File: src/rtl/prco_lmem_arb.sv
// Two-requester local memory: one synchronous array, per-cycle arbiter, write-first registered data.
// Optional PRCO_LMEM_BOUNDS_EN rejects addresses >= DEPTH instead of wrapping them.
module prco_lmem_arb #(
    parameter int DATA_W = 16,
    parameter int DEPTH  = 32,
    parameter int ADDR_W = 16,
    parameter int RR_EN  = 1
) (
    input  logic              i_clk,
    input  logic              i_rst,
    input  logic              i_a_req,
    input  logic              i_a_we,
    input  logic [ADDR_W-1:0] i_a_addr,
    input  logic [DATA_W-1:0] i_a_din,
    output logic              q_a_gnt,
    output logic [DATA_W-1:0] q_a_dout,
    output logic              q_a_valid,
    input  logic              i_b_req,
    input  logic              i_b_we,
    input  logic [ADDR_W-1:0] i_b_addr,
    input  logic [DATA_W-1:0] i_b_din,
    output logic              q_b_gnt,
    output logic [DATA_W-1:0] q_b_dout,
    output logic              q_b_valid,
    output logic              q_err
);

    localparam int AW = (DEPTH > 1) ? $clog2(DEPTH) : 1;

    logic [DATA_W-1:0] mem [DEPTH];

    logic              last_b;
    logic              gnt_a;
    logic              gnt_b;
    logic              acc;
    logic              sel_we;
    logic [ADDR_W-1:0] sel_addr;
    logic [DATA_W-1:0] sel_din;
    logic [AW-1:0]     idx;
    logic              oob;
    logic              wr;
    logic [DATA_W-1:0] rdata;

    // Grants are suppressed while reset is held so no access can slip through.
    always_comb begin
        gnt_a = 1'b0;
        gnt_b = 1'b0;
        if (!i_rst) begin
            if (i_a_req && i_b_req) begin
                if ((RR_EN == 0) || last_b)
                    gnt_a = 1'b1;
                else
                    gnt_b = 1'b1;
            end else begin
                gnt_a = i_a_req;
                gnt_b = i_b_req;
            end
        end
    end

    assign acc      = gnt_a | gnt_b;
    assign sel_we   = gnt_b ? i_b_we   : i_a_we;
    assign sel_addr = gnt_b ? i_b_addr : i_a_addr;
    assign sel_din  = gnt_b ? i_b_din  : i_a_din;
    assign idx      = sel_addr[AW-1:0];

`ifdef PRCO_LMEM_BOUNDS_EN
    assign oob = (sel_addr >= ADDR_W'(DEPTH));
`else
    // Upper address bits are ignored so accesses alias modulo DEPTH.
    assign oob = 1'b0 & (|sel_addr);
`endif

    assign wr = acc & sel_we & ~oob;

    always_comb begin
        rdata = '0;
        if (!oob)
            rdata = sel_we ? sel_din : mem[idx];
    end

    always_ff @(posedge i_clk) begin
        if (!i_rst && wr)
            mem[idx] <= sel_din;
    end

    always_ff @(posedge i_clk or posedge i_rst) begin
        if (i_rst) begin
            q_a_dout  <= '0;
            q_b_dout  <= '0;
            q_a_valid <= 1'b0;
            q_b_valid <= 1'b0;
            q_err     <= 1'b0;
            last_b    <= 1'b1;
        end else begin
            q_a_valid <= gnt_a;
            q_b_valid <= gnt_b;
            q_err     <= acc & oob;
            if (gnt_a)
                q_a_dout <= rdata;
            if (gnt_b)
                q_b_dout <= rdata;
            if (acc)
                last_b <= gnt_b;
        end
    end

    assign q_a_gnt = gnt_a;
    assign q_b_gnt = gnt_b;

endmodule

File: config.mk
export PLATFORM = ihp-sg13g2
export DESIGN_NAME = prco_lmem_arb
export DESIGN_NICKNAME = d
export VERILOG_FILES = /design/src/rtl/prco_lmem_arb.sv
export SDC_FILE = /design/constraint.sdc
export NUM_CORES = 1
export LEC_CHECK = 0
export BUFFER_PORTS_ARGS = -buffer_cell sg13g2_buf_2
export CAP_MARGIN = 15
export CORE_MARGIN = 18
export CORE_UTILIZATION = 45
export DETAILED_ROUTE_END_ITERATION = 12
export GPL_TIMING_DRIVEN = 0
export PLACE_DENSITY = 0.71
export REMOVE_ABC_BUFFERS = 1
export SYNTH_ARGS = -nofsm -noshare
export SYNTH_HDL_FRONTEND = slang
export SYNTH_SLANG_ARGS = --single-unit
File: constraint.sdc
create_clock -name i_clk -period 1.5 [get_ports i_clk]
set_input_delay 0 -clock i_clk [delete_from_list [all_inputs] [get_ports i_clk]]
set_output_delay 0 -clock i_clk [all_outputs]
set_load 0.005 [all_outputs]
Word-level counts from Yosys, hierarchy flattened
Memory sizes are Yosys's and may differ from the RTL's.
Cells that the tools add are included.
- muxes and demuxes: 12
- bitwise gates (word level): 2
- reduce and logical (&&, ||, !) cells: 3
- operators by type and width (operator ; count):
    16-bit two-way mux ; 2
    1-bit two-way mux ; 9
    5-bit two-way mux ; 1
    1-bit logical AND ; 2
    1-bit AND ; 1
    1-bit zero test ; 1
    1-bit bitwise OR ; 1
- register bits after elaboration: 35
- bits in writable memories: 512
- output and inout port bits: 37
- logic and storage cells: 23
- memories: 1
- memory list (memory ; depth ; width ; read ports ; clocked after Yosys merged registers in ; write ports ; line ; RTL):
    mem ; 32 ; 16 ; 1 ; 0 ; 1 ; 30 ; logic [DATA_W-1:0] mem [DEPTH];

Logic depth before layout (Yosys ltp)
Gate-level depths: netlist (run 1).
- depth after elaboration: 8
- gate-level depth with buffers: 15
- mapped depth without buffers: 8

Worst setup path before layout (run 1)
OpenSTA, ideal clock, no wires.
- path kind: register to register
- start: register last_b
- end: register q_a_dout[6]
- arrival: 1517 ps
- required time: 1378 ps
- setup slack: -139 ps
- cell stages (with the launch flop): 14
- buffers on the path: 6
- period minus slack after synthesis: 1639 ps
- cell sequence: dfrbpq_1 > buf_16 > nand2b_2 > buf_8 > buf_16 > nand3_1 > buf_2 > nand2_1 > buf_8 > buf_8 > mux4_1 > a221oi_1 > and4_1 > o21ai_1
- longest elaborated chain between the ends: 6
- elaborated cells on any way between the ends: 11
- classes of those cells: mux (10); memory (1)
- ends and longest elaborated chain (item ; line ; RTL):
    start: declaration ; 32 ; logic last_b;
    start signal: assignment ; 104 ; last_b <= gnt_b;
    1-bit two-way mux ; 50 ; if ((RR_EN == 0) || last_b)
    1-bit two-way mux ; 49 ; if (i_a_req && i_b_req) begin
    1-bit two-way mux ; 48 ; if (!i_rst) begin
    5-bit two-way mux ; 63 ; assign sel_addr = gnt_b ? i_b_addr : i_a_addr;
    memory read 32 x 16 bit ; -- ;
    16-bit two-way mux ; 79 ; rdata = sel_we ? sel_din : mem[idx];
    end signal: assignment ; 100 ; q_a_dout <= rdata;
    end: declaration ; 16 ; output logic [DATA_W-1:0] q_a_dout,
Parallel ways exist; a longest one is shown, timed or not.
A chain may end at the register's enable or synchronous reset.

Worst setup path after layout (run 1)
- start: register last_b
- end: register q_b_dout[6]
- longest elaborated chain between the ends: 6
- elaborated cells on any way between the ends: 8
- classes of those cells: mux (7); memory (1)
- ends and longest elaborated chain (item ; line ; RTL):
    1-bit two-way mux (*) ; 50 ;
    1-bit two-way mux (*) ; 49 ;
    1-bit two-way mux (*) ; 48 ;
    5-bit two-way mux ; 63 ;
    memory read 32 x 16 bit ; -- ;
    16-bit two-way mux ; 79 ;
    end signal: assignment ; 102 ; q_b_dout <= rdata;
    end: declaration ; 23 ; output logic [DATA_W-1:0] q_b_dout,
Mark *: on every way between the ends. The rest lies on a longest branch, timed or not.

==> impl_results.md, run 1 <==
- Net Sw Power: 8.75 mW
- Design internal power: 34.5 mW
- Num ports: 107
- Fmax: 406 MHz
- Antenna violations before repair: 0
- Reg2reg setup slack: -960 ps
- FF-to-FF path depth: 12
- RePlAce Congestion: 0.479
- Initial Util: 0.454
- H-tree levels: 4
- Reg2reg start: last_b
- CP Capture Type: flop
- Leakage Power: 3460 nW
- Clock Path Buffers: 3
- Register area: 26800 um^2
- Vias: 29400
- Worst r2r dst: q_b_dout[6]
- Multi-input logic area: 20700 um^2
- DRT antenna net count: 0
- Count leader, synth: o21ai_1
- Most common flop cell mapped by yosys: dfrbpq_1
- Final hold slack: 79.1 ps
- Die width: 375 um
- Synth area leader: dfrbpq_1
- Outcome: finished with violations
- Commonest cells post-synth: 653 x o21ai_1, 632 x nand2_1, 547 x dfrbpq_1, 169 x a221oi_1, 159 x buf_2
- YS warnings: 1
- Final nets: 4125
- DRT Metal2 WL: 69.4 mm
- DIE AREA: 140000 um^2
- Worst Path Max Fanout: 8
- Logic pwr share: 0.123
- Routing usage on Metal3: 0.232
- Top cells by area, synth: dfrbpq_1 52%, o21ai_1 11%, nand2_1 8.9%, a221oi_1 4.8%, buf_4 3.2%
- Failing checks: max-fanout violations, negative setup slack
- Endpoints failing setup: 546
- Grt peak-use layer: Metal2
- N_diodes: 0
- Max-cap violation count: 0
- Least-Margin Pin Slew: 719 ps
- Routed wire length: 172 mm
- CTS Sinks: 547
- Drt pass-1 iters: 6
- Switching fraction of total power: 0.202
- Syn Area/Cell: 17.0 um^2
- Mapped Cells: 3028
- Min Tclk post-route: 2460 ps
- Core outline area: 114000 um^2
- Share of layout cells above drive strength 1: 0.183
- Hold depth: 5
- GR Util Metal2: 0.329
- Unrepaired setup endpoints after global routing: true
- Site row count: 89
- Tap Count: 0
- Die height: 375 um
- Worst Clk Skew: 11.7 ps
- Startpoint class of the critical path: flop
- Tcrit/Tclk final: 1.64
- Clk Latency, worst-skew pair: 340 ps
- Peak supply drop: 45700 uV
- Max-fanout violation count: 1
- Slew headroom: 0.713
- Cell Pwr Density: 633 nW/um^2
- Port Buf Inserts: 83
- #FFs+latches synth: 547
- DR WL/cell: 42.3 um
- Initial drt markers: 3495
- Top-area cell type share of the netlist area: 0.519
- Post-route DRC: 0
- Root Driver: buf_16
- CP required: 1710 ps
- Clock power share: 0.331
- Synth-to-Final Area Change: 32.4%
- Worst Hold Class: input pin to flop
- Vias per cell: 7.23
- Post-synthesis cell area: 51600 um^2
- Vias in the first global route: 26800
- Critical path class: flop to flop
- Netlist cell types: 40
- Wire length on Metal4: 26.0 mm
- Final Max Slew Viols: 0
- Global route overflow: 0
- Dpl ws: -3490 ps
- First-pass GRT wire length: 233 mm
- Pin count of the biggest net entering global routing: 17
- CTS tree: built
- Num CTS Buffers: 86
- Crit path DAT: 2680 ps
- HP Start: i_a_din[6]
- Gr usage total: 0.149
- Hpwl dp: 119 mm
- Flop pwr share: 0.546
- Metal4 Track Usage GR: 0.0392
- Routed Metal3 length: 72.3 mm
- Layout fillers: 5330
- Clk pin slew, worst setup/hold paths: 30 ps
- Hold Path Sink: mem[12][6]
- Setup WS post-layout: -964 ps
- Sequential share of the synthesized area: 0.519
- Final hold vios: 0
power by group through the flow:
stage                     clock (mW)  sequential, mW  combinational, mW
final                           14.3            23.6               5.32
after global routing            14.7            23.7               5.65
after CTS                       14.1            23.5               4.86
after detailed placement           0            23.7               4.03
after global placement             0            23.6               3.79
after floorplan                    0            23.4               2.43
worst max-delay path, cell delays in order (launching register included):
cell      delay (ps)
dfrbpq_2         190
nand2b_2         110
buf_8            100
buf_8             90
nand3_1          140
buf_8            150
buf_1            200
buf_2            190
a221oi_1         170
a221oi_1         220
a221oi_1         380
and4_2           330
o21ai_1           60
state kept, by name, summed over array words and instances, names as in the netlist:
name and count:
last_b 1, q_b_valid 1, q_a_valid 1, mem 512
q_a_dout 16, q_b_dout 16
through the flow:
step / utilization / area (um^2) / setup TNS [ps] / cells / power, mW
2_1_floorplan: - / 50900 / -2503680 / 3144 / 25.9
3_3_place_gp: 0.454 / 51700 / -6018860 / 3227 / 27.4
3_5_place_dp: 0.487 / 55300 / -1508110 / 3735 / 27.7
4_1_cts: 0.588 / 66900 / -308780 / 4009 / 42.5
5_1_grt: 0.601 / 68300 / -387450 / 4065 / 44.1
6_report: 0.601 / 68300 / -365790 / 4065 / 43.2
how the worst max path moves through the flow:
stage,from,endpoint,slack [ps],cells past startpoint
3_5_place_dp,i_a_req,q_b_dout[5],-3490,21
4_1_cts,last_b,q_b_dout[6],-860,12
3_3_place_gp,i_rst,mem[21][6],-12600,7
2_1_floorplan,i_rst,mem[12][0],-5240,7
5_1_grt,last_b,q_b_dout[7],-980,17
6_report,last_b,q_b_dout[6],-960,12
kinds of logic (layout without fill, tap and decap cells):
logic type             count (synthesis)  count (layout)  synth area share
flip-flops                           547             547             0.519
AND/OR/NAND/NOR                     1007            1007             0.163
AO/OA/AOI/OAI                        961             961             0.191
other                                  2             513          0.000281
buffers and inverters                420             946            0.0878
multiplexers                          91              91            0.0390
timing repair:
item	in CTS	in global routing
gates resized for setup	857	158
endpoints found under the hold margin	32	0
pin swaps	91	54
setup buffers	165	64
setup endpoints to repair	548	546
hold buffers	23	0
layout make-up:
type | count | share of cell area
inverters | 25 | 0.00242
tie cells | 513 | 0.0545
repair buffers | 823 | 0.182
flip-flops and latches | 547 | 0.392
clock buffers | 98 | 0.0651
multi-input cells | 2059 | 0.303
cells in the final DEF (no fill, tap or decap), types with 18 or more instances in the layout:
| cell | instances |
|---|---|
| o21ai_1 | 653 |
| nand2_1 | 589 |
| dfrbpq_1 | 546 |
| tiehi | 512 |
| buf_1 | 276 |
| buf_2 | 190 |
| a221oi_1 | 169 |
| buf_16 | 167 |
| buf_8 | 149 |
| buf_4 | 116 |
| nand3_1 | 115 |
| mux2_1 | 71 |
| a22oi_1 | 59 |
| nand2b_1 | 58 |
| nand2_2 | 45 |
| a21oi_1 | 39 |
| and2_1 | 25 |
| inv_1 | 24 |
| dlygate4sd3_1 | 23 |
| or2_1 | 20 |
| and3_1 | 19 |
| and4_1 | 19 |
| a21o_1 | 18 |
| mux4_1 | 18 |
metal layers:
metal | vias to the layer above | part of all wire
Metal1 | 12700 | -
Metal2 | 13600 | 0.40
Metal3 | 2701 | 0.42
Metal4 | 340 | 0.15
Metal5 | - | 0.024
(Power assumes the default switching activity.)
==> run 2, diff against run 1 <==
==> constraint.sdc (replaced) <==
create_clock -name i_clk -period 1.5 [get_ports i_clk]
set_input_delay 0.075 -clock i_clk [delete_from_list [all_inputs] [get_ports i_clk]]
set_output_delay 0.075 -clock i_clk [all_outputs]
set_load 0.005 [all_outputs]
==> impl_results.md, run 2 (synthesis gave the netlist of run 1 again) <==
- Sequence of cells on the critical path: buf_2 > buf_1 > buf_1 > buf_1 > nand3_1 > buf_8 > buf_16 > buf_16 > nand2_2 > buf_8 > buf_16 > buf_16 > buf_16 > buf_1 > mux2_1 > a221oi_1 > and4_2 > a221oi_1 (was nand2b_2 > buf_8 > buf_8 > nand3_1 > buf_8 > buf_1 > buf_2 > a221oi_1 > a221oi_1 > a221oi_1 > and4_2 > o21ai_1)
- Slew headroom: 0.717 (was 0.713)
- Clk pin slew, worst setup/hold paths: 30 ps (about the same)
- Crit-path most repeated cell: buf_16
- Outcome: finished with violations (unchanged)
- Leakage Power: 3420 nW (was 3460 nW)
- Logic pwr share: 0.128 (was 0.123)
- Final hold vios: 0 (unchanged)
- Drt pass-1 iters: 5 (was 6)
- Fmax: 382 MHz (was 406 MHz)
- Synth-to-Final Area Change: 35.9% (was 32.4%)
- Dpl ws: -3560 ps (was -3490 ps)
- Routed wire length: 184 mm (was 172 mm)
- Share of layout cells above drive strength 1: 0.205 (was 0.183)
- Vias per cell: 7.48 (was 7.23)
- Flop pwr share: 0.543 (was 0.546)
- Most common library cell in the layout ignoring fill and taps: o21ai_1 (unchanged)
- Num ports: 107 (unchanged)
- Crit path DAT: 2820 ps (was 2680 ps)
- Critical path class: input pin to flop (was flop to flop)
- Final hold slack: 68.2 ps (was 79.1 ps)
- CTS tree: built (unchanged)
- Unrepaired setup endpoints after global routing: true (unchanged)
- Min Tclk post-route: 2620 ps (was 2460 ps)
- N_diodes: 0 (unchanged)
- Slowest cell delay on critical path: 340 ps (was 380 ps)
- Setup WS post-layout: -1120 ps (was -964 ps)
- Final nets: 4157 (was 4125)
- DR WL/cell: 44.8 um (was 42.3 um)
- Wire length on Metal4: 32.4 mm (was 26.0 mm)
- DIE AREA: 140000 um^2 (unchanged)
- Die width: 375 um (unchanged)
- Failing checks: max-fanout violations, negative setup slack (unchanged)
- Initial Util: 0.454 (unchanged)
- First-pass GRT wire length: 237 mm (was 233 mm)
- Tap Count: 0 (unchanged)
- Clock Path Buffers: 3 (unchanged)
- HP Start: i_rst (was i_a_din[6])
- Hpwl dp: 119 mm (unchanged)
- Commonest non-fill, non-tap cells in the layout: 653 x o21ai_1, 546 x dfrbpq_1, 542 x nand2_1 (was 653 x o21ai_1, 589 x nand2_1, 546 x dfrbpq_1)
- Max-fanout violation count: 1 (unchanged)
- Design internal power: 34.6 mW (was 34.5 mW)
- Delay-heaviest family, CP: buffers and inverters (was compound AO/OA/AOI/OAI gates)
- Worst Path Max Fanout: 8 (unchanged)
- Final Max Slew Viols: 0 (unchanged)
- TNS Setup: -436860 ps (was -365790 ps)
- Net Sw Power: 9.03 mW (was 8.75 mW)
- Fin area: 70100 um^2 (was 68300 um^2)
- Root Driver: buf_16 (unchanged)
- Vias: 30600 (was 29400)
- Tcrit/Tclk final: 1.74 (was 1.64)
- Least-Margin Pin Slew: 709 ps (was 719 ps)
- Layout fillers: 5086 (was 5330)
- Hold depth: 4 (was 5)
- CP Capture Type: flop (unchanged)
- CTS Sinks: 547 (unchanged)
- Hold Path Sink: last_b (was mem[12][6])
- CP required: 1700 ps (was 1710 ps)
- Switching fraction of total power: 0.207 (was 0.202)
- Peak supply drop: 32800 uV (was 45700 uV)
- FF-to-FF path depth: 18 (was 12)
- Die height: 375 um (unchanged)
- DRT Metal2 WL: 72.6 mm (was 69.4 mm)
- Endpoints failing setup: 546 (unchanged)
- Worst Hold Class: input pin to flop (unchanged)
- Worst Clk Skew: 21.9 ps (was 11.7 ps)
- WP buf/inv: 12 (was 5)
- Gr usage total: 0.152 (was 0.149)
- Port Buf Inserts: 83 (unchanged)
- Vias in the first global route: 27100 (was 26800)
- Global route overflow: 0 (unchanged)
- Antenna violations before repair: 1 (was 0)
- Worst r2r dst: q_b_dout[7] (was q_b_dout[6])
- Largest Register: mem (unchanged)
- Top flop regs: mem x512, q_a_dout x16, q_b_dout x16 (unchanged)
- Reg2reg start: last_b (unchanged)
- RePlAce Congestion: 0.479 (unchanged)
- Routed Metal3 length: 74.0 mm (was 72.3 mm)
- Clk Latency, worst-skew pair: 350 ps (was 340 ps)
- Pin count of the biggest net entering global routing: 17 (unchanged)
- Total Power: 43.6 mW (was 43.2 mW)
- Crit-path slowest cell: and4_2 (was a221oi_1)
- DRT antenna net count: 0 (unchanged)
- Max FFs per register: 512 (unchanged)
- H-tree levels: 4 (unchanged)
- Cell Area, Placed: 55300 um^2 (unchanged)
- Num CTS Buffers: 86 (unchanged)
- Clock power share: 0.330 (was 0.331)
- Reg2reg setup slack: -1000 ps (was -960 ps)
- Post-route DRC: 0 (unchanged)
- Cell Pwr Density: 622 nW/um^2 (was 633 nW/um^2)
- Startpoint class of the critical path: input pin (was flop)
- Initial drt markers: 3990 (was 3495)
- Max-cap violation count: 0 (unchanged)
- Core outline area: 114000 um^2 (unchanged)
- Site row count: 89 (unchanged)
==> run 2: cell types whose count changed in the layout (fill, tap and decap cells not counted), moves of 7 or more <==
cell	before	now
dlygate4sd3_1	23	16
buf_1	276	269
buf_2	190	203
nand2_1	589	542
buf_16	167	204
nand2_2	45	92
buf_4	116	108
==> run 2: per-stage QoR <==
step | utilization | std cells
global route | 0.617 | 4097
finish | 0.617 | 4097
detailed placement | 0.487 | 3735
global placement | 0.454 | 3227
floorplan | - | 3144
CTS | 0.593 | 4019
==> run 2: worst reg2reg max path, delay by kind of cell (launching register included) <==
kind / cells / stage delay [ps]
flip-flops: 1 / 190
AND/OR/NAND/NOR: 4 / 670
multiplexers: 1 / 160
AO/OA/AOI/OAI: 2 / 420
buffers and inverters: 11 / 920
==> run 2: layer usage <==
| metal | GRT usage | up-vias | part of all wire |
|---|---|---|---|
| Metal5 | 0.00837 | - | 0.025 |
| Metal3 | 0.233 | 3274 | 0.40 |
| Metal1 | - | 12800 | - |
| Metal4 | 0.0372 | 373 | 0.18 |
| Metal2 | 0.342 | 14200 | 0.40 |
==> run 2: what timing repair did <==
action | in CTS | in global routing
hold buffers | 16 | 0
pin swaps | 97 | 61
resized for setup | 881 | 281
setup buffers | 184 | 92
hold endpoints to repair | 17 | 0
setup endpoints to repair | 548 | 546
==> run 2: layout make-up <==
class | count | area [um^2] | share of cell area
multi-input cells | 2059 | 20900 | 0.299
inverters | 25 | 165 | 0.00236
repair buffers | 855 | 14000 | 0.200
clock buffers | 98 | 4450 | 0.0634
tie cells | 513 | 3720 | 0.0531
flip-flops and latches | 547 | 26800 | 0.382
==> run 2: worst max-delay path by stage <==
stage                startpoint           to  cells past startpoint
global placement          i_rst   mem[21][6]                      7
finish              i_b_addr[1]  q_b_dout[7]                     18
floorplan                 i_rst   mem[12][0]                      7
detailed placement      i_a_req  q_b_dout[5]                     21
global route             last_b  q_b_dout[7]                     18
CTS                      last_b  q_b_dout[6]                     12
==> run 2: power groups by stage <==
stage | clock network (mW) | logic, mW | registers, mW
after floorplan | 0 | 2.43 | 23.4
after global placement | 0 | 3.79 | 23.6
after detailed placement | 0 | 4.03 | 23.7
after CTS | 14.1 | 4.92 | 23.5
after global routing | 14.8 | 5.88 | 23.8
final | 14.4 | 5.57 | 23.7
==> run 3, diff against run 2 <==
--- a/config.mk
+++ b/config.mk
@@ -6,12 +6,12 @@
 export NUM_CORES = 1
 export LEC_CHECK = 0
 export BUFFER_PORTS_ARGS = -buffer_cell sg13g2_buf_2
-export CAP_MARGIN = 15
+export CAP_MARGIN = 20
 export CORE_MARGIN = 18
 export CORE_UTILIZATION = 45
 export DETAILED_ROUTE_END_ITERATION = 12
 export GPL_TIMING_DRIVEN = 0
-export PLACE_DENSITY = 0.71
+export PLACE_DENSITY = 0.69
 export REMOVE_ABC_BUFFERS = 1
 export SYNTH_ARGS = -nofsm -noshare
 export SYNTH_HDL_FRONTEND = slang
==> constraint.sdc (replaced) <==
create_clock -name i_clk -period 3.4 [get_ports i_clk]
set_input_delay 0.17 -clock i_clk [delete_from_list [all_inputs] [get_ports i_clk]]
set_output_delay 0.17 -clock i_clk [all_outputs]
set_load 0.005 [all_outputs]
==> impl_results.md, run 3 (synthesis gave the netlist of run 1 again) <==
- Initial drt markers: 2609 (was 3990)
- Max FFs per register: 512 (unchanged)
- Cell Area, Placed: 55300 um^2 (about the same)
- Root Driver: buf_16 (unchanged)
- Cell Pwr Density: 307 nW/um^2 (was 622 nW/um^2)
- Endpoints failing setup: 0 (was 546)
- Commonest non-fill, non-tap cells in the layout: 653 x o21ai_1, 627 x nand2_1, 547 x dfrbpq_1 (was 653 x o21ai_1, 546 x dfrbpq_1, 542 x nand2_1)
- RePlAce Congestion: 0.479 (about the same)
- First-pass GRT wire length: 219 mm (was 237 mm)
- Routed wire length: 157 mm (was 184 mm)
- N_diodes: 0 (unchanged)
- Clock Path Buffers: 3 (unchanged)
- CTS Sinks: 547 (unchanged)
- Final nets: 3919 (was 4157)
- Crit-path most repeated cell: buf_1 (was buf_16)
- DIE AREA: 140000 um^2 (unchanged)
- Die height: 375 um (unchanged)
- Leakage Power: 3690 nW (was 3420 nW)
- Wire length on Metal4: 17.4 mm (was 32.4 mm)
- Port Buf Inserts: 83 (unchanged)
- Site row count: 89 (unchanged)
- DR WL/cell: 40.6 um (was 44.8 um)
- CP Capture Type: flop (unchanged)
- Least-Margin Pin Slew: 945 ps (was 709 ps)
- Die width: 375 um (unchanged)
- Post-route DRC: 0 (unchanged)
- Slowest cell delay on critical path: 270 ps (was 340 ps)
- Gr usage total: 0.141 (was 0.152)
- Max-fanout violation count: 1 (unchanged)
- Post-layout util: 0.531 (was 0.617)
- Antenna violations before repair: 0 (was 1)
- Worst Clk Skew: 16.0 ps (was 21.9 ps)
- Crit-path slowest cell: buf_1 (was and4_2)
- Vias per cell: 6.94 (was 7.48)
- Crit path DAT: 3560 ps (was 2820 ps)
- Initial Util: 0.454 (unchanged)
- Vias: 26800 (was 30600)
- TNS Setup: 0 ps (was -436860 ps)
- Worst Path Max Fanout: 8 (unchanged)
- Max-cap violation count: 0 (unchanged)
- Clk Latency, worst-skew pair: 350 ps (about the same)
- Layout fillers: 6213 (was 5086)
- CTS tree: built (unchanged)
- Critical path class: input pin to flop (unchanged)
- Tap Count: 0 (unchanged)
- Fin area: 60300 um^2 (was 70100 um^2)
- Worst Hold Class: input pin to flop (unchanged)
- Pin count of the biggest net entering global routing: 17 (unchanged)
- Routed Metal3 length: 72.0 mm (was 74.0 mm)
- Sequence of cells on the critical path: buf_2 > nand2b_1 > buf_1 > buf_1 > o21ai_1 > buf_1 > buf_1 > buf_2 > nand2_2 > buf_4 > buf_2 > nor3_2 > buf_1 > buf_1 > nand2_2 > buf_1 > buf_1 > buf_1 > o21ai_1 (was buf_2 > buf_1 > buf_1 > buf_1 > nand3_1 > buf_8 > buf_16 > buf_16 > nand2_2 > buf_8 > buf_16 > buf_16 > buf_16 > buf_1 > mux2_1 > a221oi_1 > and4_2 > a221oi_1)
- Unrepaired setup endpoints after global routing: false (was true)
- Num CTS Buffers: 86 (unchanged)
- Final hold vios: 0 (unchanged)
- Fin cells: 3859 (was 4097)
- Most common library cell in the layout ignoring fill and taps: o21ai_1 (unchanged)
- Largest Register: mem (unchanged)
- Global route overflow: 0 (unchanged)
- Startpoint class of the critical path: input pin (unchanged)
- Final Max Slew Viols: 0 (unchanged)
- FF-to-FF path depth: 12 (was 18)
- Drt pass-1 iters: 5 (unchanged)
- Hpwl dp: 122 mm (was 119 mm)
- CP required: 3600 ps (was 1700 ps)
- Peak supply drop: 6350 uV (was 32800 uV)
- Slew headroom: 0.623 (was 0.717)
- H-tree levels: 4 (unchanged)
- Num ports: 107 (unchanged)
- Tcrit/Tclk final: 0.986
- Failing checks: max-fanout violations (was max-fanout violations, negative setup slack)
- Placed cells: 3733 (was 3735)
- DRT antenna net count: 0 (unchanged)
- Vias in the first global route: 25400 (was 27100)
- Core outline area: 114000 um^2 (unchanged)
- Outcome: finished with violations (unchanged)
- Synth-to-Final Area Change: 17.0% (was 35.9%)
- Top flop regs: mem x512, q_a_dout x16, q_b_dout x16 (unchanged)
- Share of layout cells above drive strength 1: 0.0718 (was 0.205)
- Fmax: 298 MHz
- Min Tclk post-route: 3350 ps
- DRT Metal2 WL: 64.8 mm (was 72.6 mm)
- Hold depth: 3 (was 4)
- Highest Signal Layer: Metal5 (unchanged)
- Clk pin slew, worst setup/hold paths: 30 ps (about the same)
## run 3: worst paths after layout
check	startpoint	endpoint	slack, ps
setup / recovery	i_rst	mem[16][1]	50
hold / removal	i_b_din[6]	q_b_dout[6]	60
setup reg to reg	last_b	mem[20][2]	60
hold reg to reg	mem[12][3]	mem[12][3]	280
max in group asynchronous	i_rst	q_a_dout[14]	2180
min in group asynchronous	i_rst	q_b_dout[15]	820
## run 3: metrics by stage
stage               hold WS [ps]  setup slack [ps]  total power, mW
detailed placement           274             -1360             12.2
floorplan                    261             -3510             11.4
finish                      63.5              46.5             18.6
global route                8.49              1.78             19.0
CTS                        0.646              13.9             18.4
global placement             270            -10930             12.1
## run 3: critical path: cells and delay by family
family          cells  cell delay (ps)
compound gates      2              380
buf+inv            13             2430
simple gates        4              560
## run 3: per-layer routing
metal | global-route usage | vias to the layer above
Metal1 | - | 12300
Metal2 | 0.308 | 12600
Metal3 | 0.236 | 1741
Metal4 | 0.0239 | 176
Metal5 | 0.00544 | -
## run 3: what timing repair did
action,in CTS,in global routing
setup buffers,21,0
pin swaps,13,1
gates resized for setup,36,39
endpoints found under the hold margin,6,5
hold buffers,6,5
setup endpoints to repair,542,254
## run 3: cell type report
| class | instances | area (um^2) | share of cell area |
|---|---|---|---|
| Timing Repair Buffer | 617 | 4930 | 0.0817 |
| Sequential cell | 547 | 26800 | 0.444 |
| Clock buffer | 98 | 4450 | 0.0737 |
| Inverter | 25 | 138 | 0.00229 |
| Multi-Input combinational cell | 2059 | 20300 | 0.337 |
| Tie cell | 513 | 3720 | 0.0617 |
## run 3: power breakdown
part           switching [mW]  internal, mW
clock network            2.10          4.18
registers               0.335          10.0
logic                    1.21         0.663
